### config.mk
export PLATFORM = asap7
export DESIGN_NAME = fp_addsub_pipe
export DESIGN_NICKNAME = d
export VERILOG_FILES = /design/src/rtl/fp_pkg.sv /design/src/rtl/fp_lzc.sv /design/src/rtl/fp_addsub_pipe.sv
export SDC_FILE = /design/constraint.sdc
export NUM_CORES = 1
export LEC_CHECK = 0
export CELL_PAD_IN_SITES_DETAIL_PLACEMENT = 0
export CELL_PAD_IN_SITES_GLOBAL_PLACEMENT = 2
export CORE_MARGIN = 1
export CORE_UTILIZATION = 46
export CORNER = WC
export CTS_CLUSTER_SIZE = 25
export DETAILED_ROUTE_END_ITERATION = 6
export DONT_BUFFER_PORTS = 1
export PLACE_DENSITY = 0.95
export RECOVER_POWER = 50
export SYNTH_ARGS = -nofsm -noshare
export SYNTH_HDL_FRONTEND = slang
export SYNTH_HIERARCHICAL = 1
export SYNTH_MINIMUM_KEEP_SIZE = 0
export SYNTH_SLANG_ARGS = --single-unit
### constraint.sdc
# times in ps, capacitances in fF
create_clock -name clk -period 2310 [get_ports clk]
set_input_delay 693 -clock clk [delete_from_list [all_inputs] [get_ports clk]]
set_output_delay 693 -clock clk [all_outputs]
set_load 0.5 [all_outputs]
### src/rtl/fp_pkg.sv
// Shared floating-point helpers: format-derived constants, canonical NaN builder, flag indices.
package fp_pkg;

  localparam int FLG_INV = 3;
  localparam int FLG_OVF = 2;
  localparam int FLG_UNF = 1;
  localparam int FLG_INX = 0;

  function automatic int fp_bias(input int exp_w);
    return (1 << (exp_w - 1)) - 1;
  endfunction

  function automatic int fp_exp_max(input int exp_w);
    return (1 << exp_w) - 1;
  endfunction

  // Canonical quiet NaN right-aligned in 64 bits: {0, all-ones exp, 1, 0..0}
  function automatic logic [63:0] fp_qnan(input int exp_w, input int man_w);
    logic [63:0] v;
    v = 64'd0;
    for (int i = 0; i < exp_w; i++) begin
      v[man_w + i] = 1'b1;
    end
    v[man_w - 1] = 1'b1;
    return v;
  endfunction

endpackage

### src/rtl/fp_lzc.sv
// Combinational leading-zero counter; an all-zero input reports W.
module fp_lzc #(
  parameter int W = 8
) (
  input  logic [W-1:0]             in_i,
  output logic [$clog2(W+1)-1:0]   cnt_o
);
  localparam int CW = $clog2(W + 1);

  // Scan upwards so the highest set bit has the final say
  always_comb begin
    cnt_o = CW'(W);
    for (int i = 0; i < W; i++) begin
      if (in_i[i]) begin
        cnt_o = CW'(W - 1 - i);
      end else begin
        cnt_o = cnt_o;
      end
    end
  end

endmodule

### src/rtl/fp_addsub_pipe.sv
// Three-stage pipelined FP adder/subtractor (align, add, normalise/round) with valid/ready flow.
module fp_addsub_pipe
  import fp_pkg::*;
#(
  parameter int EXP_W = 8,
  parameter int MAN_W = 23
) (
  input  logic                     clk,
  input  logic                     rst_n,
  input  logic                     in_valid,
  output logic                     in_ready,
  input  logic                     op_sub,
  input  logic [EXP_W+MAN_W:0]     a,
  input  logic [EXP_W+MAN_W:0]     b,
  output logic                     out_valid,
  input  logic                     out_ready,
  output logic [EXP_W+MAN_W:0]     result,
  output logic [3:0]               flags
);
  localparam int W       = 1 + EXP_W + MAN_W;
  localparam int M       = MAN_W + 4;
  localparam int LW      = $clog2(M + 1);
  localparam int XW      = EXP_W + 8;
  localparam int EXP_MAX = fp_exp_max(EXP_W);
  localparam logic [EXP_W-1:0] EALL      = {EXP_W{1'b1}};
  localparam logic [63:0]      QNAN_FULL = fp_qnan(EXP_W, MAN_W);
  localparam logic [W-1:0]     QNAN      = QNAN_FULL[W-1:0];

  logic adv_s;
  assign adv_s    = !out_valid | out_ready;
  assign in_ready = adv_s;

  logic             sa_s, sb_s, a_nan_s, b_nan_s, a_inf_s, b_inf_s, swap_s;
  logic [EXP_W-1:0] ea_s, eb_s, eb_big_s, diff_s;
  logic [MAN_W-1:0] fa_s, fb_s;
  logic [M-1:0]     m_big_s, m_sml_s, aligned_s;
  logic [2*M-1:0]   wide_s;

  // S1 combinational: unpack, flush subnormals, classify, order by magnitude, align small
  always_comb begin
    sa_s    = a[W-1];
    sb_s    = b[W-1] ^ op_sub;
    ea_s    = a[W-2:MAN_W];
    eb_s    = b[W-2:MAN_W];
    fa_s    = (ea_s != {EXP_W{1'b0}}) ? a[MAN_W-1:0] : {MAN_W{1'b0}};
    fb_s    = (eb_s != {EXP_W{1'b0}}) ? b[MAN_W-1:0] : {MAN_W{1'b0}};
    a_nan_s = (ea_s == EALL) && (fa_s != {MAN_W{1'b0}});
    b_nan_s = (eb_s == EALL) && (fb_s != {MAN_W{1'b0}});
    a_inf_s = (ea_s == EALL) && (fa_s == {MAN_W{1'b0}});
    b_inf_s = (eb_s == EALL) && (fb_s == {MAN_W{1'b0}});
    swap_s  = {eb_s, fb_s} > {ea_s, fa_s};
    if (swap_s) begin
      eb_big_s = eb_s;
      diff_s   = eb_s - ea_s;
      m_big_s  = {(eb_s != {EXP_W{1'b0}}), fb_s, 3'b000};
      m_sml_s  = {(ea_s != {EXP_W{1'b0}}), fa_s, 3'b000};
    end else begin
      eb_big_s = ea_s;
      diff_s   = ea_s - eb_s;
      m_big_s  = {(ea_s != {EXP_W{1'b0}}), fa_s, 3'b000};
      m_sml_s  = {(eb_s != {EXP_W{1'b0}}), fb_s, 3'b000};
    end
    wide_s = {m_sml_s, {M{1'b0}}} >> diff_s;
    if (32'(diff_s) >= 32'(M - 1)) begin
      aligned_s = {{(M-1){1'b0}}, |m_sml_s};
    end else begin
      aligned_s = {wide_s[2*M-1:M+1], wide_s[M] | (|wide_s[M-1:0])};
    end
  end

  logic             s1_valid_q, s1_sign_q, s1_sub_q, s1_nan_q, s1_inf_q, s1_isign_q;
  logic [EXP_W-1:0] s1_exp_q;
  logic [M-1:0]     s1_mbig_q, s1_msml_q;

  // S1 register
  always_ff @(posedge clk or negedge rst_n) begin
    if (!rst_n) begin
      s1_valid_q <= 1'b0;
      s1_sign_q  <= 1'b0;
      s1_sub_q   <= 1'b0;
      s1_nan_q   <= 1'b0;
      s1_inf_q   <= 1'b0;
      s1_isign_q <= 1'b0;
      s1_exp_q   <= {EXP_W{1'b0}};
      s1_mbig_q  <= {M{1'b0}};
      s1_msml_q  <= {M{1'b0}};
    end else if (adv_s) begin
      s1_valid_q <= in_valid;
      s1_sign_q  <= swap_s ? sb_s : sa_s;
      s1_sub_q   <= sa_s ^ sb_s;
      s1_nan_q   <= a_nan_s | b_nan_s | (a_inf_s & b_inf_s & (sa_s ^ sb_s));
      s1_inf_q   <= a_inf_s | b_inf_s;
      s1_isign_q <= a_inf_s ? sa_s : sb_s;
      s1_exp_q   <= eb_big_s;
      s1_mbig_q  <= m_big_s;
      s1_msml_q  <= aligned_s;
    end
  end

  logic             s2_valid_q, s2_sign_q, s2_sub_q, s2_nan_q, s2_inf_q, s2_isign_q;
  logic [EXP_W-1:0] s2_exp_q;
  logic [M:0]       s2_sum_q;

  // S2 register: magnitude add or subtract; ordering guarantees a non-negative difference
  always_ff @(posedge clk or negedge rst_n) begin
    if (!rst_n) begin
      s2_valid_q <= 1'b0;
      s2_sign_q  <= 1'b0;
      s2_sub_q   <= 1'b0;
      s2_nan_q   <= 1'b0;
      s2_inf_q   <= 1'b0;
      s2_isign_q <= 1'b0;
      s2_exp_q   <= {EXP_W{1'b0}};
      s2_sum_q   <= {(M+1){1'b0}};
    end else if (adv_s) begin
      s2_valid_q <= s1_valid_q;
      s2_sign_q  <= s1_sign_q;
      s2_sub_q   <= s1_sub_q;
      s2_nan_q   <= s1_nan_q;
      s2_inf_q   <= s1_inf_q;
      s2_isign_q <= s1_isign_q;
      s2_exp_q   <= s1_exp_q;
      s2_sum_q   <= s1_sub_q ? ({1'b0, s1_mbig_q} - {1'b0, s1_msml_q})
                             : ({1'b0, s1_mbig_q} + {1'b0, s1_msml_q});
    end
  end

  logic [LW-1:0]    lz_s;
  logic [M-1:0]     norm_s;
  logic [XW-1:0]    nexp_s, fexp_s;
  logic [MAN_W+1:0] rsum_s;
  logic [MAN_W-1:0] frac_s;
  logic             up_s, inx_s;
  logic [W-1:0]     res_d;
  logic [3:0]       flg_d;

  fp_lzc #(.W(M)) u_lzc (
    .in_i  (s2_sum_q[M-1:0]),
    .cnt_o (lz_s)
  );

  // S3 combinational: normalise, round to nearest even, then apply special and range cases
  always_comb begin
    if (s2_sum_q[M]) begin
      norm_s = {s2_sum_q[M:2], s2_sum_q[1] | s2_sum_q[0]};
      nexp_s = XW'(s2_exp_q) + XW'(1);
    end else begin
      norm_s = s2_sum_q[M-1:0] << lz_s;
      nexp_s = XW'(s2_exp_q) - XW'(lz_s);
    end
    inx_s  = norm_s[2] | norm_s[1] | norm_s[0];
    up_s   = norm_s[2] & (norm_s[1] | norm_s[0] | norm_s[3]);
    rsum_s = {1'b0, norm_s[M-1:3]} + {{(MAN_W+1){1'b0}}, up_s};
    if (rsum_s[MAN_W+1]) begin
      frac_s = rsum_s[MAN_W:1];
      fexp_s = nexp_s + XW'(1);
    end else begin
      frac_s = rsum_s[MAN_W-1:0];
      fexp_s = nexp_s;
    end
    flg_d = 4'b0000;
    if (s2_nan_q) begin
      res_d          = QNAN;
      flg_d[FLG_INV] = 1'b1;
    end else if (s2_inf_q) begin
      res_d = {s2_isign_q, EALL, {MAN_W{1'b0}}};
    end else if (s2_sum_q == {(M+1){1'b0}}) begin
      res_d = {s2_sign_q & !s2_sub_q, {(W-1){1'b0}}};
    end else if (!fexp_s[XW-1] && ($signed(fexp_s) >= $signed(XW'(EXP_MAX)))) begin
      res_d          = {s2_sign_q, EALL, {MAN_W{1'b0}}};
      flg_d[FLG_OVF] = 1'b1;
      flg_d[FLG_INX] = 1'b1;
    end else if (fexp_s[XW-1] || (fexp_s == {XW{1'b0}})) begin
      res_d          = {s2_sign_q, {(W-1){1'b0}}};
      flg_d[FLG_UNF] = 1'b1;
      flg_d[FLG_INX] = 1'b1;
    end else begin
      res_d          = {s2_sign_q, fexp_s[EXP_W-1:0], frac_s};
      flg_d[FLG_INX] = inx_s;
    end
  end

  // Output register; holds while the consumer stalls
  always_ff @(posedge clk or negedge rst_n) begin
    if (!rst_n) begin
      out_valid <= 1'b0;
      result    <= {W{1'b0}};
      flags     <= 4'b0000;
    end else if (adv_s) begin
      out_valid <= s2_valid_q;
      result    <= res_d;
      flags     <= flg_d;
    end
  end

endmodule

### asap7_excerpts/config.mk
# From asap7/config.mk (excerpt)
# A value set with ?= is a default, which the design's own settings replace.
export DONT_USE_CELLS          = *x1p*_ASAP7* *xp*_ASAP7*
export DONT_USE_CELLS          += SDF* ICG*
export IO_PLACER_H             ?= M4
export IO_PLACER_V             ?= M5
export PLACE_DENSITY ?= 0.60
export MIN_ROUTING_LAYER       ?= M2
export MIN_CLK_ROUTING_LAYER   ?= M4
export MAX_ROUTING_LAYER       ?= M7
### asap7_excerpts/tech.lef
# From asap7/lef/asap7_tech_1x_201209.lef (excerpt)
LAYER M2
  TYPE ROUTING ;
  DIRECTION HORIZONTAL ;
  WIDTH 0.018 ;
  PITCH 0.045 0.036 ;
END M2
LAYER M3
  TYPE ROUTING ;
  DIRECTION VERTICAL ;
  PITCH 0.036 ;
  WIDTH 0.018 ;
END M3
LAYER M4
  TYPE ROUTING ;
  DIRECTION HORIZONTAL ;
  PITCH 0.048 ;
  WIDTH 0.024 ;
END M4
LAYER M5
  TYPE ROUTING ;
  DIRECTION VERTICAL ;
  PITCH 0.048 ;
  WIDTH 0.024 ;
END M5
LAYER M6
  TYPE ROUTING ;
  DIRECTION HORIZONTAL ;
  PITCH 0.064 ;
  WIDTH 0.032 ;
END M6
LAYER M7
  TYPE ROUTING ;
  DIRECTION VERTICAL ;
  PITCH 0.064 ;
  WIDTH 0.032 ;
  TYPE ROUTING ;
  DIRECTION VERTICAL ;
END M7
# From asap7/lef/asap7sc7p5t_28_R_1x_220121a.lef (excerpt)
SITE asap7sc7p5t
  CLASS CORE ;
  SIZE 0.054 BY 0.270 ;
END asap7sc7p5t
### asap7_excerpts/setRC.tcl
# From asap7/setRC.tcl (excerpt)
# kohm/um and fF/um, for estimates until the routed wires are extracted.
set_layer_rc -layer M2 -resistance 4.62311E-02 -capacitance 1.84542E-01
set_layer_rc -layer M3 -resistance 3.63251E-02 -capacitance 1.53955E-01
set_layer_rc -layer M4 -resistance 2.03083E-02 -capacitance 1.89434E-01
set_layer_rc -layer M5 -resistance 1.93005E-02 -capacitance 1.71593E-01
set_layer_rc -layer M6 -resistance 1.18619E-02 -capacitance 1.76146E-01
set_layer_rc -layer M7 -resistance 1.25311E-02 -capacitance 1.47030E-01
set_wire_rc -signal -resistance 3.23151E-02 -capacitance 1.73323E-01
set_wire_rc -clock -resistance 5.13971E-02 -capacitance 1.44549E-01
### asap7_excerpts/cells.lib
/* Parts of the Liberty data used for synthesis and timing (excerpt, values as in the source). It
   holds, for a selection of cell families, the type with the most total area after synthesis of the
   first run. It also covers part of the worst setup path after synthesis of the first run. Some of
   that path's arcs have their delay table, with only the index points near the path's slews and
   loads. Of an arc's conditions, only those that set its delay on the path are kept. All files have
   the units and conditions of the first. Other cells, attributes and tables are omitted. */
/* asap7/lib/NLDM/asap7sc7p5t_AO_RVT_SS_nldm_211120.lib.gz */
library (asap7sc7p5t_AO_RVT_SS_nldm_211120) {
  delay_model : table_lookup;
  capacitive_load_unit (1,ff);
  leakage_power_unit : "1pW";
  time_unit : "1ps";
  voltage_unit : "1V";
  nom_temperature : 100;
  nom_voltage : 0.63;
  operating_conditions (PVT_0P63V_100C) {
    process : 1;
    temperature : 100;
    voltage : 0.63;
  }
  lu_table_template (delay_template_7x7_x1) {
    variable_1 : input_net_transition;
    variable_2 : total_output_net_capacitance;
  }
  cell (AO21x1_ASAP7_75t_R) {
    area : 0.08748;
    leakage_power () {
      value : 1595.57;
    }
    pin (Y) {
      direction : output;
      function : "(A1 * A2) + (B)";
    }
    pin (A1) {
      direction : input;
      capacitance : 0.514506;
    }
    pin (A2) {
      direction : input;
      capacitance : 0.528252;
    }
    pin (B) {
      direction : input;
      capacitance : 0.529141;
    }
  }
  cell (AO32x1_ASAP7_75t_R) {
    area : 0.11664;
    pin (Y) {
      direction : output;
      function : "(A1 * A2 * A3) + (B1 * B2)";
      timing () {
        related_pin : "B2";
        timing_sense : positive_unate;
        timing_type : combinational;
        when : "(A1 * A2 * !A3 * B1)";
        cell_fall (delay_template_7x7_x1) {
          index_1 ("5, 10, 20");
          index_2 ("0.72, 1.44, 2.88");
          values ( \
            "42.9323, 48.2336, 56.9465", \
            "44.4481, 49.647, 58.4521", \
            "47.0937, 52.4011, 61.1537" \
          );
        }
      }
    }
    pin (A1) {
      direction : input;
      capacitance : 0.466978;
    }
    pin (A2) {
      direction : input;
      capacitance : 0.382854;
    }
    pin (A3) {
      direction : input;
      capacitance : 0.431154;
    }
    pin (B1) {
      direction : input;
      capacitance : 0.415392;
    }
    pin (B2) {
      direction : input;
      capacitance : 0.373094;
    }
  }
}
/* asap7/lib/NLDM/asap7sc7p5t_INVBUF_RVT_SS_nldm_220122.lib.gz */
library (asap7sc7p5t_INVBUF_RVT_SS_nldm_211120) {
  lu_table_template (delay_template_7x7_x1) {
    variable_1 : input_net_transition;
    variable_2 : total_output_net_capacitance;
  }
  cell (BUFx6f_ASAP7_75t_R) {
    area : 0.1458;
    pin (Y) {
      direction : output;
      function : "A";
      timing () {
        related_pin : "A";
        timing_sense : positive_unate;
        timing_type : combinational;
        cell_rise (delay_template_7x7_x1) {
          index_1 ("10, 20, 40");
          index_2 ("2.88, 5.76");
          values ( \
            "22.4354, 26.2877", \
            "26.0903, 29.8465", \
            "32.6793, 36.4116" \
          );
        }
      }
    }
    pin (A) {
      direction : input;
      capacitance : 1.11924;
    }
  }
}
/* asap7/lib/NLDM/asap7sc7p5t_SEQ_RVT_SS_nldm_220123.lib */
library (asap7sc7p5t_SEQ_RVT_SS_nldm_220123) {
  cell (DFFASRHQNx1_ASAP7_75t_R) {
    area : 0.37908;
    leakage_power () {
      value : 4004.39;
    }
    pin (QN) {
      direction : output;
      function : "IQN";
    }
    pin (CLK) {
      direction : input;
      capacitance : 0.433982;
    }
    pin (D) {
      direction : input;
      capacitance : 0.527811;
    }
    pin (RESETN) {
      direction : input;
      capacitance : 0.704025;
    }
    pin (SETN) {
      direction : input;
      capacitance : 1.02641;
    }
    ff (IQN,IQNN) {
      clear : "!SETN";
      clocked_on : "CLK";
      next_state : "!D";
      preset : "!RESETN";
    }
  }
}
/* asap7/lib/NLDM/asap7sc7p5t_SIMPLE_RVT_SS_nldm_211120.lib.gz */
library (asap7sc7p5t_SIMPLE_RVT_SS_nldm_211120) {
  lu_table_template (delay_template_7x7_x1) {
    variable_1 : input_net_transition;
    variable_2 : total_output_net_capacitance;
  }
  cell (NAND2x1_ASAP7_75t_R) {
    area : 0.08748;
    pin (Y) {
      direction : output;
      function : "(!A) + (!B)";
      timing () {
        related_pin : "B";
        timing_sense : negative_unate;
        timing_type : combinational;
        cell_rise (delay_template_7x7_x1) {
          index_1 ("10, 20, 40, 80");
          index_2 ("1.44, 2.88, 5.76");
          values ( \
            "18.9133, 28.3629, 46.9443", \
            "22.3197, 31.8669, 50.5575", \
            "29.3877, 39.2225, 57.8283", \
            "39.3122, 52.6255, 72.7843" \
          );
        }
      }
    }
    pin (A) {
      direction : input;
      capacitance : 0.924899;
    }
    pin (B) {
      direction : input;
      capacitance : 0.924444;
    }
  }
  cell (OR4x1_ASAP7_75t_R) {
    area : 0.10206;
    pin (Y) {
      direction : output;
      function : "(A) + (B) + (C) + (D)";
      timing () {
        related_pin : "B";
        timing_sense : positive_unate;
        timing_type : combinational;
        cell_fall (delay_template_7x7_x1) {
          index_1 ("10, 20, 40");
          index_2 ("0.72, 1.44");
          values ( \
            "54.46, 60.7786", \
            "56.2461, 62.5703", \
            "60.2463, 66.5584" \
          );
        }
      }
    }
    pin (A) {
      direction : input;
      capacitance : 0.553988;
    }
    pin (B) {
      direction : input;
      capacitance : 0.50988;
    }
    pin (C) {
      direction : input;
      capacitance : 0.505853;
    }
    pin (D) {
      direction : input;
      capacitance : 0.524946;
    }
  }
  cell (XNOR2x2_ASAP7_75t_R) {
    area : 0.16038;
    leakage_power () {
      value : 3279.96;
    }
    pin (Y) {
      direction : output;
      function : "(A * B) + (!A * !B)";
    }
    pin (A) {
      direction : input;
      capacitance : 0.902191;
    }
    pin (B) {
      direction : input;
      capacitance : 0.858791;
    }
  }
}
* Cells and area after synthesis of the first run, for the excerpt's cell types
** Instances and area
- DFFASRHQNx1 :: count 144, total area 54.588 um^2
- AO21x1 :: count 182, total area 15.921 um^2
- XNOR2x2 :: count 94, total area 15.076 um^2
- NAND2x1 :: count 120, total area 10.498 um^2
- AO32x1 :: count 24, total area 2.799 um^2
- OR4x1 :: count 27, total area 2.756 um^2
- BUFx6f :: count 5, total area 0.729 um^2
- other types (43) :: count 1347, total area 135.404 um^2
- total :: count 1943, total area 237.771 um^2

* Worst setup path after synthesis of the first run, arc by arc
No wires, ideal clock.
** Start of the path
- Kind :: input port to flip-flop
- Arrival at the input port :: 693.0 ps
** Arc by arc
- BUFx2 :: timing arc A->Y, transitions fall->fall, input slew 0.0 ps, output load 6.12 fF, cell delay 39.5 ps
- OR4x1 :: timing arc A->Y, transitions fall->fall, input slew 37.2 ps, output load 1.57 fF, cell delay 63.8 ps
- OR2x2 :: timing arc A->Y, transitions fall->fall, input slew 31.4 ps, output load 2.93 fF, cell delay 47.5 ps
- BUFx3 :: timing arc A->Y, transitions fall->fall, input slew 25.1 ps, output load 5.83 fF, cell delay 41.0 ps
- AND2x2 :: timing arc B->Y, transitions fall->fall, input slew 26.7 ps, output load 0.90 fF, cell delay 34.4 ps
- AO32x1 :: timing arc B2->Y, transitions fall->fall, input slew 12.9 ps, output load 0.51 fF, cell delay 43.7 ps
- OR4x1 :: timing arc B->Y, transitions fall->fall, input slew 16.6 ps, output load 0.52 fF, cell delay 53.9 ps
- OR4x1 :: timing arc D->Y, transitions fall->fall, input slew 20.4 ps, output load 1.41 fF, cell delay 65.9 ps
- NAND2x1 :: timing arc B->Y, transitions fall->rise, input slew 29.8 ps, output load 2.47 fF, cell delay 32.7 ps
- OA21x2 :: timing arc A2->Y, transitions rise->rise, input slew 45.9 ps, output load 1.12 fF, cell delay 40.9 ps
- BUFx6f :: timing arc A->Y, transitions rise->rise, input slew 17.9 ps, output load 4.65 fF, cell delay 27.7 ps
- AOI221x1 :: timing arc B2->Y, transitions rise->fall, input slew 17.4 ps, output load 3.84 fF, cell delay 49.4 ps
- OA21x2 :: timing arc B->Y, transitions fall->fall, input slew 90.6 ps, output load 1.09 fF, cell delay 48.1 ps
- BUFx3 :: timing arc A->Y, transitions fall->fall, input slew 16.8 ps, output load 3.84 fF, cell delay 34.2 ps
- AO22x2 :: timing arc A1->Y, transitions fall->fall, input slew 20.4 ps, output load 1.52 fF, cell delay 44.3 ps
- OR4x1 :: timing arc C->Y, transitions fall->fall, input slew 18.7 ps, output load 0.52 fF, cell delay 56.8 ps
- OR4x1 :: timing arc D->Y, transitions fall->fall, input slew 20.4 ps, output load 0.84 fF, cell delay 60.8 ps
- OA221x2 :: timing arc B2->Y, transitions fall->fall, input slew 23.6 ps, output load 0.52 fF, cell delay 49.8 ps
- OR4x1 :: timing arc D->Y, transitions fall->fall, input slew 16.8 ps, output load 1.00 fF, cell delay 61.6 ps
- OA31x2 :: timing arc A3->Y, transitions fall->fall, input slew 25.7 ps, output load 0.52 fF, cell delay 38.2 ps
** At the end point
- Arrival time :: 1627.0 ps
- Data required time :: 2297.4 ps
- Setup slack :: 670.4 ps

==> results of run 1 <==
==> synth_stat cells, types with 42 or more instances <==
cell         count
NOR2x1          82
OA21x2         113
AO21x1         182
OR3x1           72
AND2x2         122
DFFASRHQNx1    144
AOI21x1         60
OAI21x1         42
OR2x2           63
AND3x1          82
OA211x2        112
NAND2x1        120
INVx1          173
XNOR2x2         94
BUFx2          109
AO22x1          63
==> flip-flops by register name, summed over array words and instances, names as in the netlist, 4 cells and up <==
signal and flops:
s1_exp_q 8, s1_mbig_q 24, s2_exp_q 8, s2_sum_q 28
result 32, s1_msml_q 27, flags 4
==> path summary, 6_finish.rpt <==
path                                               from                  endpoint  cells after the start
max in group asynchronous                         rst_n  s1_mbig_q[3]$_DFFE_PN0P_                      0
worst max register to register  s2_sum_q[3]$_DFFE_PN0P_     result[8]$_DFFE_PN0P_                     26
worst min register to register   s2_valid_q$_DFFE_PN0P_     out_valid$_DFFE_PN0P_                      1
min in group asynchronous                         rst_n     result[5]$_DFFE_PN0P_                      0
worst max-delay path                              b[26]  s1_msml_q[0]$_DFFE_PN0P_                     17
worst min-delay path             s2_valid_q$_DFFE_PN0P_     out_valid$_DFFE_PN0P_                      1
==> routing by layer <==
layer  share of wire  vias to the layer above  GRT usage
M7                 0                        -          0
M6                 0                        0          0
M5             0.028                        0    0.02545
M4             0.096                      106    0.02952
M3              0.52                     1082     0.2302
M2              0.36                    10280     0.2454
M1                 -                     6944          -
==> final cells by class <==
class                   count  share of cell area
inverters                 176             0.03278
clock inverters             2           0.0007088
multi-input cells        1487              0.6662
tie cells                 144             0.02552
repair buffers             18            0.006024
well taps                 166             0.01961
clock buffers              29             0.02800
flip-flops and latches    144              0.2211
==> cell usage in the layout, fill, tap and decap left out, drive strengths merged, types with 8 or more instances in the layout <==
cell       instances
TIEHI            144
AND3              83
OR5               13
DFFASRHQN        144
OR3               73
OA21             113
NAND2            120
AO21             182
AO22              65
OR4               27
MAJ               23
AO222             10
OR2               63
AO211             14
AND4              22
AND2             123
OA211            112
AO221             16
XNOR2             94
OAI21             42
AOI221             8
AO32              24
XOR2              19
OAI22             28
AOI21             60
INV              177
NOR2              82
BUF               47
AOI211            10
AND5              17
==> logic make-up (layout without fill, tap and decap cells) <==
group | after synthesis | count (layout) | synth area share
AOI/OAI and AO/OA | 713 | 713 | 0.3546
xor gates and xnor gates | 113 | 113 | 0.07622
adders and majority gates | 30 | 30 | 0.01870
buffers and inverters | 311 | 225 | 0.07861
DFF | 144 | 144 | 0.2296
other | 1 | 144 | 0.0001840
and+or+nand+nor | 631 | 631 | 0.2421
==> critical path, delay by kind of cell <==
family / cells / cell delay (ps)
buf+inv: 1 / 119
compound gates: 6 / 441
simple gates: 10 / 723
==> through the flow <==
stage                       util  setup slack [ps]
after global placement    0.4718             357.8
after CTS                 0.4858             439.7
final                     0.4857             407.2
after detailed placement  0.4718             330.0
after floorplan                -             670.4
after global routing      0.4857             394.2
==> power breakdown <==
part	internal (uW)	switching, uW	total [uW]
registers	78.1	21.0	99.4
logic	209	188	398
clock network	48.9	24.7	73.7
==> flow_summary_export.csv, run 1 <==
group,metric,value,unit
clock_tree,htreeDepth,4,
clock_tree,clock_latency,117,ps
global_routing,grt_pass1_wl,8631,microns
run_status,run_status,"finished with violations",
routing,drt-vias-per-instance,8.500,
power,ir_drop,817.5,uV
clock_tree,cts_made_buffers,17,
timing,slew_headroom,-1.168,
power,leakage,2.370,uW
cells_and_area,multi_input_area,164.5,sq um
cells_and_area,syn_to_final_growth,3.820,%
die,rows,83,
timing,setup_viol_count_final,0,
timing,post-route-period-util,0.8237,
die,io_pins,107,
clock_tree,cts_setup_buffers,0,
critical_path,cpPeakStageDelay,124,ps
critical_path,arrival,1997,ps
place,place.gp.congestion,0.5863,
global_routing,grt_pass1_vias,16154,
clock_tree,cts-hold-fix-buffers,0,
routing,post_drt_wl_per_cell,2.617,microns
critical_path,slowest_stage,"OR2x2",
critical_path,worstPathCellList,"OR4x1 > OR2x2 > BUFx2 > NAND2x1 > AO32x1 > OR4x1 > OR4x1 > NAND2x1 > OA21x2 > AOI221x1 > AND3x1 > AO22x1 > OR4x1 > OR4x1 > OA221x2 > OR4x1 > OA31x2",
logic_synthesis,yosysTopAreaCell,"DFFASRHQNx1",
clock_tree,cts_root_buf,"BUFx8",
place,placed_area,239.8,sq um
critical_path,path_common_cell,"OR4x1",
clock_tree,post_cts_resized,0,
timing,worst_slew_pin_slew,693.6,ps
global_routing,grt-ovfl-total,0,
logic_synthesis,synth-main-ff-cell,"DFFASRHQNx1",
die,core,508.3,sq um
routing,wl_m2,2044,microns
routing,wl_m3,2921,microns
cells_and_area,diodes,0,
place,io_buffers,0,
routing,route.detailed.drc,0,
power,power_density,2316,mW/mm^2
logic_synthesis,ys_types,50,
run_status,violations,"max-slew violations",
hold_path,hold_class,"flip-flop to flip-flop",
cells_and_area,fill_cells,2686,
routing,m4_length,544,microns
clock_tree,clock_sinks,144,
place,place_inst,2135,
timing,final_hold_viol_count,0,
clock_tree,clk_path_buf_depth,2,
critical_path,crit_type,"input pin to flip-flop",
cells_and_area,regArea,54.59,sq um
clock_tree,cts_tree,"built",
timing,rsz0062_at_grt,"no",
routing,totalWireLength,5669,microns
logic_synthesis,synth_seq_cells,144,
critical_path,r2r_slack,535,ps
global_routing,grt_start_max_net_pins,145,
logic_synthesis,yosys-top-cells-area,"DFFASRHQNx1 23%, AO21x1 6.7%, XNOR2x2 6.3%",
timing,holdWs,76.88,ps
logic_synthesis,yosysWarnings,33,
logic_synthesis,synth_seq_area_share,0.2296,
cells_and_area,design_area,246.9,sq um
global_routing,track_usage,0.1092,
timing,fin_tns_setup,0,ps
critical_path,path_max_fanout,36,
timing,fin_crit,1903,ps
timing,drv_slew,44,
logic_synthesis,syn_inst,1943,
routing,via_count,18412,
die,fp.dieH,24.74,microns
job,maxCapViolations,0,
critical_path,startpoint_type,"input pin",
critical_path,cp-end-kind,"flip-flop",
cells_and_area,nets,2064,
die,die_x,24.74,microns
cells_and_area,finalNonFillerCells,2166,
place,dpl.hpwl,4454,microns
routing,drtIter0Drc,527,
routing,antenna_left,0,
die,die_area,611.8,sq um
critical_path,required,2404,ps
cells_and_area,drive_gt1_frac,0.3270,
clock_tree,path_clk_slew,17,ps
timing,fmax,525.6,MHz
routing,dr.pass1.iters,4,
logic_synthesis,netlist_area,237.8,sq um
logic_synthesis,async_flop_share,1.000,
logic_synthesis,synth_top_area_share,0.2296,
timing,finClkSkew,8.853,ps
logic_synthesis,avgSynthCellArea,0.1224,sq um
power,power.total,571.6,uW
die,initial_core_util,0.4678,
Power figures use the tool's default switching activity.
==> run 2, diff against run 1 <==
--- a/config.mk
+++ b/config.mk
@@ -5,15 +5,16 @@
 export SDC_FILE = /design/constraint.sdc
 export NUM_CORES = 1
 export LEC_CHECK = 0
+export ABC_AREA = 1
 export CELL_PAD_IN_SITES_DETAIL_PLACEMENT = 0
 export CELL_PAD_IN_SITES_GLOBAL_PLACEMENT = 2
 export CORE_MARGIN = 1
-export CORE_UTILIZATION = 46
+export CORE_UTILIZATION = 42
 export CORNER = WC
 export CTS_CLUSTER_SIZE = 25
 export DETAILED_ROUTE_END_ITERATION = 6
 export DONT_BUFFER_PORTS = 1
-export PLACE_DENSITY = 0.95
+export PLACE_DENSITY = 0.94
 export RECOVER_POWER = 50
 export SYNTH_ARGS = -nofsm -noshare
 export SYNTH_HDL_FRONTEND = slang
==> constraint.sdc (replaced) <==
# times in ps, capacitances in fF
create_clock -name clk -period 1859 [get_ports clk]
set_input_delay 557.7 -clock clk [delete_from_list [all_inputs] [get_ports clk]]
set_output_delay 557.7 -clock clk [all_outputs]
set_load 0.5 [all_outputs]
==> flow_summary_export.csv, run 2 <==
group,metric,value,unit
run_status,run_status,"finished with violations",
run_status,violations,"max-capacitance violations, max-slew violations",
place,dpl.hpwl,4890,microns
logic_synthesis,avgSynthCellArea,0.1125,sq um
power,ir_drop,1152,uV
logic_synthesis,synth_top_area_share,0.2150,
cells_and_area,multi_input_area,174.5,sq um
logic_synthesis,yosys-top-cells-count,"325 x INVx1, 250 x OAI21x1, 243 x NOR2x1",
power,leakage,2.450,uW
power,swShare,0.4709,
cells_and_area,reg_top3,"result: 32 flops, s2_sum_q: 28 flops, s1_msml_q: 27 flops",
global_routing,grt-ovfl-total,0,
critical_path,arrival,1673,ps
timing,rsz0062_at_grt,"no",
die,io_pins,107,
cells_and_area,nets,2395,
clock_tree,post_cts_resized,0,
clock_tree,clock_latency,118,ps
cells_and_area,diodes,0,
logic_synthesis,yosysWarnings,33,
power,power_frac_seq,0.163,
logic_synthesis,yosysTopAreaCell,"DFFASRHQNx1",
clock_tree,clock_sinks,144,
global_routing,grt_pass1_wl,9131,microns
hold_path,holdPathEnd,"s1_mbig_q[23]$_DFFE_PN0P_",
power,p_int,402.1,uW
job,maxCapViolations,1,
logic_synthesis,synth_compound_area_frac,0.3420,
power,p_sw,360.1,uW
power,power_density,2882,mW/mm^2
power,power.total,764.6,uW
timing,drv_slew,143,
timing,final_hold_viol_count,0,
global_routing,grt_start_max_net_pins,145,
clock_tree,cts-hold-fix-buffers,0,
routing,dr.pass1.iters,4,
routing,totalWireLength,5903,microns
die,die_area,707.0,sq um
routing,drt-vias-per-instance,7.520,
routing,antenna_left,0,
timing,fin_crit,1603,ps
logic_synthesis,synth_comb_area_leader,"compound AO/OA/AOI/OAI gates",
clock_tree,cts_tree,"built",
timing,setup_viol_count_final,0,
timing,worst_slew_pin_slew,758.7,ps
timing,post-route-period-util,0.8623,
logic_synthesis,netlist_area,254.0,sq um
clock_tree,cts_setup_buffers,0,
cells_and_area,final_common_cell,"INVx1",
timing,fmax,623.8,MHz
global_routing,grt_pass1_vias,17095,
hold_path,hold_depth,1,
timing,fin_tns_setup,0,ps
timing,slew_headroom,-1.371,
cells_and_area,drive_gt1_frac,0.1647,
logic_synthesis,yosys-top-cells-area,"DFFASRHQNx1 21%, OAI21x1 11%, NOR2x1 8.4%",
clock_tree,clk_path_buf_depth,2,
logic_synthesis,yosysMostFrequentCell,"INVx1",
logic_synthesis,synth_xor_area_frac,0.05747,
die,rows,90,
critical_path,required,1929,ps
cells_and_area,largest_reg_flops,32,
timing,finClkSkew,10.71,ps
logic_synthesis,synth_seq_area_share,0.2150,
cells_and_area,largest-register,"result",
clock_tree,cts_root_buf,"BUFx8",
routing,post_drt_wl_per_cell,2.350,microns
die,initial_core_util,0.4263,
cells_and_area,regArea,54.59,sq um
cells_and_area,syn_to_final_growth,4.484,%
critical_path,r2r_start,"s2_sum_q[4]$_DFFE_PN0P_",
logic_synthesis,synth-main-ff-cell,"DFFASRHQNx1",
logic_synthesis,ys_types,42,
die,core,595.7,sq um
hold_path,holdCritStartpoint,"s1_mbig_q[23]$_DFFE_PN0P_",
clock_tree,path_clk_slew,19,ps
hold_path,hold_class,"flip-flop to flip-flop",
die,fp.dieH,26.59,microns
critical_path,crit_type,"input pin to flip-flop",
cells_and_area,fill_cells,3145,
cells_and_area,final_cell_mix,"320 x INVx1, 250 x OAI21x1, 243 x NOR2x1",
routing,via_count,18889,
critical_path,r2r_slack,293,ps
routing,drtIter0Drc,374,
logic_synthesis,syn_inst,2257,
critical_path,path_max_fanout,84,
power,combPwrFrac,0.713,
clock_tree,cts_made_buffers,17,
logic_synthesis,synth_seq_cells,144,
logic_synthesis,async_flop_share,1.000,
clock_tree,htreeDepth,4,
die,die_x,26.59,microns
global_routing,track_usage,0.1014,
place,io_buffers,0,
logic_synthesis,synthSimpleGateAreaFrac,0.2790,
place,place.gp.congestion,0.5635,
critical_path,r2r_cells,27,
critical_path,cp-end-kind,"flip-flop",
logic_synthesis,yosys.area_share.adder,0.008727,
critical_path,startpoint_type,"input pin",
power,clockPowerShare,0.123,
critical_path,r2r-end,"result[11]$_DFFE_PN0P_",
routing,route.detailed.drc,0,
[run 2: per-layer routing]
metal  track usage  vias to the layer above  wire length (microns)  share of wire
M6               0                        0                      0              0
M7               0                        -                      0              0
M1               -                     7372                      -              -
M2          0.2243                    10553                   2158           0.37
M3          0.2253                      885                   3185           0.54
M5         0.01661                        0                     93          0.016
M4         0.02154                       79                    467          0.079
[run 2: cells by family (layout without fill, tap and decap cells)]
kind of cell / count (synthesis) / count (layout)
AOI/OAI and AO/OA: 796 / 796
and+or+nand+nor: 754 / 754
buffers and inverters: 458 / 390
DFF: 144 / 144
xor gates and xnor gates: 91 / 91
adders and majority gates: 13 / 13
other: 1 / 144
[run 2: final cells by class]
type,count,share of cell area
sequential,144,0.2057
tie,144,0.02374
multi-input combinational,1654,0.6577
inverter,333,0.05572
clock buffer,24,0.02467
tap,180,0.01978
timing repair buffer,25,0.008187
clock inverter,8,0.004451
[run 2: power by group through the flow]
stage,logic [uW],registers (uW),clock network (uW)
2_1_floorplan,495,122,0
3_3_place_gp,540,126,0
3_5_place_dp,544,126,0
4_1_cts,545,125,95.3
5_1_grt,574,127,98.3
6_report,545,125,94.4
[run 2: worst max path at each step]
stage | from | endpoint | slack [ps] | cells past startpoint
after floorplan | a[26] | s1_msml_q[0]$_DFFE_PN0P_ | 444 | 25
after global placement | b[29] | s1_msml_q[0]$_DFFE_PN0P_ | 200 | 27
after detailed placement | b[29] | s1_msml_q[0]$_DFFE_PN0P_ | 172 | 27
after CTS | b[29] | s1_msml_q[0]$_DFFE_PN0P_ | 283 | 27
after global routing | b[29] | s1_msml_q[0]$_DFFE_PN0P_ | 209 | 27
final | b[29] | s1_msml_q[0]$_DFFE_PN0P_ | 256 | 27
[run 2: stage by stage]
| step | util | area (sq um) | hold WS [ps] | worst slack, ps | instances |
|---|---|---|---|---|---|
| global route | 0.4454 | 265.3 | 86.76 | 209.2 | 2512 |
| finish | 0.4454 | 265.3 | 82.58 | 256.0 | 2512 |
| CTS | 0.4456 | 265.4 | 83.90 | 283.3 | 2512 |
| global placement | 0.4326 | 257.7 | 82.95 | 200.1 | 2480 |
| detailed placement | 0.4326 | 257.7 | 83.99 | 171.8 | 2480 |
| floorplan | - | 260.2 | 78.84 | 443.8 | 2400 |
[run 2: critical path: stages]
cell and delay [ps]:
NOR2x1 16, NAND2x2 78, INVx1 75, AOI21x1 59, NAND2x1 27, NAND2x1 33
NOR2x1 27, NAND2x1 32, NOR2x1 30, OAI21x1 17, AOI21x1 21, OAI21x1 97
BUFx6f 118, NOR2x1 50, NOR2x1 42, AOI21x1 31, NOR2x1 38, AOI21x1 23
AOI21x1 49, NOR2x1 34, NOR2x1 32, NOR2x1 26, NAND2x1 23, NOR2x1 20
AOI21x1 22, OAI21x1 23, NAND2x2 18
==> run 3, diff against run 2 <==
--- a/config.mk
+++ b/config.mk
@@ -15,7 +15,8 @@
 export DETAILED_ROUTE_END_ITERATION = 6
 export DONT_BUFFER_PORTS = 1
 export PLACE_DENSITY = 0.94
-export RECOVER_POWER = 50
+export RECOVER_POWER = 25
+export SLEW_MARGIN = 20
 export SYNTH_ARGS = -nofsm -noshare
 export SYNTH_HDL_FRONTEND = slang
 export SYNTH_HIERARCHICAL = 1
==> flow_summary_export.csv, run 3 (same netlist as run 2, synthesis figures left out) <==
group,metric,value,unit
run_status,run_status,"finished with violations",
global_routing,grt-ovfl-total,0,
cells_and_area,nets,2400,
clock_tree,clk_path_buf_depth,2,
critical_path,arrival,1671,ps
run_status,violations,"max-slew violations",
timing,post-route-period-util,0.8617,
die,core,595.7,sq um
cells_and_area,final_common_cell,"INVx1",
die,die_area,707.0,sq um
die,initial_core_util,0.4263,
critical_path,r2r-end,"result[11]$_DFFE_PN0P_",
power,power_density,2873,mW/mm^2
clock_tree,cts_root_buf,"BUFx8",
routing,via_count,18913,
routing,m4_length,463,microns
cells_and_area,design_area,266.5,sq um
power,power_frac_seq,0.163,
routing,wl_m3,3186,microns
hold_path,hold_depth,1,
routing,drtIter0Drc,452,
clock_tree,clock_latency,117,ps
hold_path,hold_class,"flip-flop to flip-flop",
routing,totalWireLength,5907,microns
critical_path,required,1929,ps
timing,fin_tns_setup,0,ps
routing,route.detailed.drc,0,
global_routing,track_usage,0.1014,
cells_and_area,largest_reg_flops,32,
place,place.gp.congestion,0.5635,
power,p_sw,360.9,uW
cells_and_area,syn_to_final_growth,4.921,%
power,p_int,402.1,uW
routing,post_drt_wl_per_cell,2.347,microns
cells_and_area,diodes,0,
power,combPwrFrac,0.714,
die,die_x,26.59,microns
clock_tree,cts_made_buffers,17,
critical_path,startpoint_type,"input pin",
clock_tree,htreeDepth,4,
hold_path,holdPathEnd,"s1_mbig_q[23]$_DFFE_PN0P_",
routing,dr.pass1.iters,4,
global_routing,grt_start_max_net_pins,145,
clock_tree,post_cts_resized,0,
routing,highest_layer,"M5",
clock_tree,cts_setup_buffers,0,
timing,worst_slew_pin_slew,581.6,ps
clock_tree,path_clk_slew,19,ps
power,clockPowerShare,0.123,
timing,final_hold_viol_count,0,
clock_tree,clock_sinks,144,
place,io_buffers,0,
die,io_pins,107,
power,ir_drop,1101,uV
place,placed_area,257.7,sq um
critical_path,path_max_fanout,84,
cells_and_area,drive_gt1_frac,0.1669,
power,swShare,0.4715,
critical_path,r2r_slack,308,ps
critical_path,critPathLaunch,"b[29]",
timing,finClkSkew,10.06,ps
cells_and_area,largest-register,"result",
timing,fin_crit,1602,ps
cells_and_area,fill_cells,3142,
critical_path,crit_type,"input pin to flip-flop",
clock_tree,cts_tree,"built",
global_routing,grt_pass1_wl,9131,microns
timing,fmax,624.3,MHz
critical_path,r2r_start,"s2_sum_q[3]$_DFFE_PN0P_",
global_routing,grt_pass1_vias,17095,
hold_path,holdCritStartpoint,"s1_mbig_q[23]$_DFFE_PN0P_",
routing,antenna_left,0,
timing,drv_slew,85,
routing,drt-vias-per-instance,7.514,
die,rows,90,
routing,wl_m2,2163,microns
cells_and_area,final_cell_mix,"319 x INVx1, 250 x OAI21x1, 243 x NOR2x1",
place,dpl.hpwl,4890,microns
timing,rsz0062_at_grt,"no",
die,fp.dieH,26.59,microns
cells_and_area,reg_top3,"result: 32 flops, s2_sum_q: 28 flops, s1_msml_q: 27 flops",
job,maxCapViolations,0,
critical_path,cp-end-kind,"flip-flop",
clock_tree,cts-hold-fix-buffers,0,
timing,setup_viol_count_final,0,
power,leakage,2.481,uW
timing,slew_headroom,-0.8174,
critical_path,r2r_cells,27,
[run 3: changes by cell type in the layout (fill, tap and decap cells not counted), sizes merged]
cell / previous run / this run
BUF: 49 / 54
[run 3: layout make-up]
| type | instances | area, sq um | share of cell area |
|---|---|---|---|
| multi-input combinational | 1654 | 174.5 | 0.6550 |
| sequential | 144 | 54.59 | 0.2049 |
| inverter | 333 | 14.83 | 0.05565 |
| clock buffer | 24 | 6.546 | 0.02457 |
| tie | 144 | 6.299 | 0.02364 |
| tap | 180 | 5.249 | 0.01970 |
| timing repair buffer | 30 | 3.237 | 0.01215 |
| clock inverter | 8 | 1.181 | 0.004432 |
[run 3: per-layer routing]
metal  vias up  global-route usage
M2       10576              0.2243
M5           0             0.01661
M4          76             0.02154
M7           -                   0
M6           0                   0
M1        7383                   -
M3         878              0.2253
[run 3: worst max-delay path, stage by stage]
cell and delay (ps):
NOR2x1 16, NAND2x2 77, INVx1 74, AOI21x1 59, NAND2x1 27, NAND2x1 33
NOR2x1 27, NAND2x1 31, NOR2x1 30, OAI21x1 17, AOI21x1 21, OAI21x1 97
BUFx6f 118, NOR2x1 51, NOR2x1 42, AOI21x1 30, NOR2x1 38, AOI21x1 23
AOI21x1 49, NOR2x1 34, NOR2x1 32, NOR2x1 26, NAND2x1 23, NOR2x1 21
AOI21x1 22, OAI21x1 23, NAND2x2 18
[run 3: metrics by stage]
stage / hold WS, ps / instances / worst slack (ps) / util / power [uW]
global route: 86.76 / 2517 / 210.1 / 0.4473 / 800.7
CTS: 83.90 / 2512 / 283.3 / 0.4456 / 765.3
detailed placement: 83.99 / 2480 / 171.8 / 0.4326 / 670.5
global placement: 82.95 / 2480 / 200.1 / 0.4326 / 665.6
finish: 82.78 / 2517 / 257.2 / 0.4473 / 765.4
floorplan: 78.84 / 2400 / 443.8 / - / 617.0
[run 3: how the worst max path moves through the flow]
stage,to,slack [ps],depth (start not counted)
after floorplan,s1_msml_q[0]$_DFFE_PN0P_,444,25
after global placement,s1_msml_q[0]$_DFFE_PN0P_,200,27
after detailed placement,s1_msml_q[0]$_DFFE_PN0P_,172,27
after CTS,s1_msml_q[0]$_DFFE_PN0P_,283,27
after global routing,s1_msml_q[0]$_DFFE_PN0P_,210,27
final,s1_msml_q[0]$_DFFE_PN0P_,257,27
[run 3: power by group through the flow]
stage / Clock, uW / Combinational (uW) / Sequential, uW
5_1_grt: 98.3 / 576 / 127
2_1_floorplan: 0 / 495 / 122
3_3_place_gp: 0 / 540 / 126
4_1_cts: 95.3 / 545 / 125
3_5_place_dp: 0 / 544 / 126
6_report: 94.3 / 546 / 125
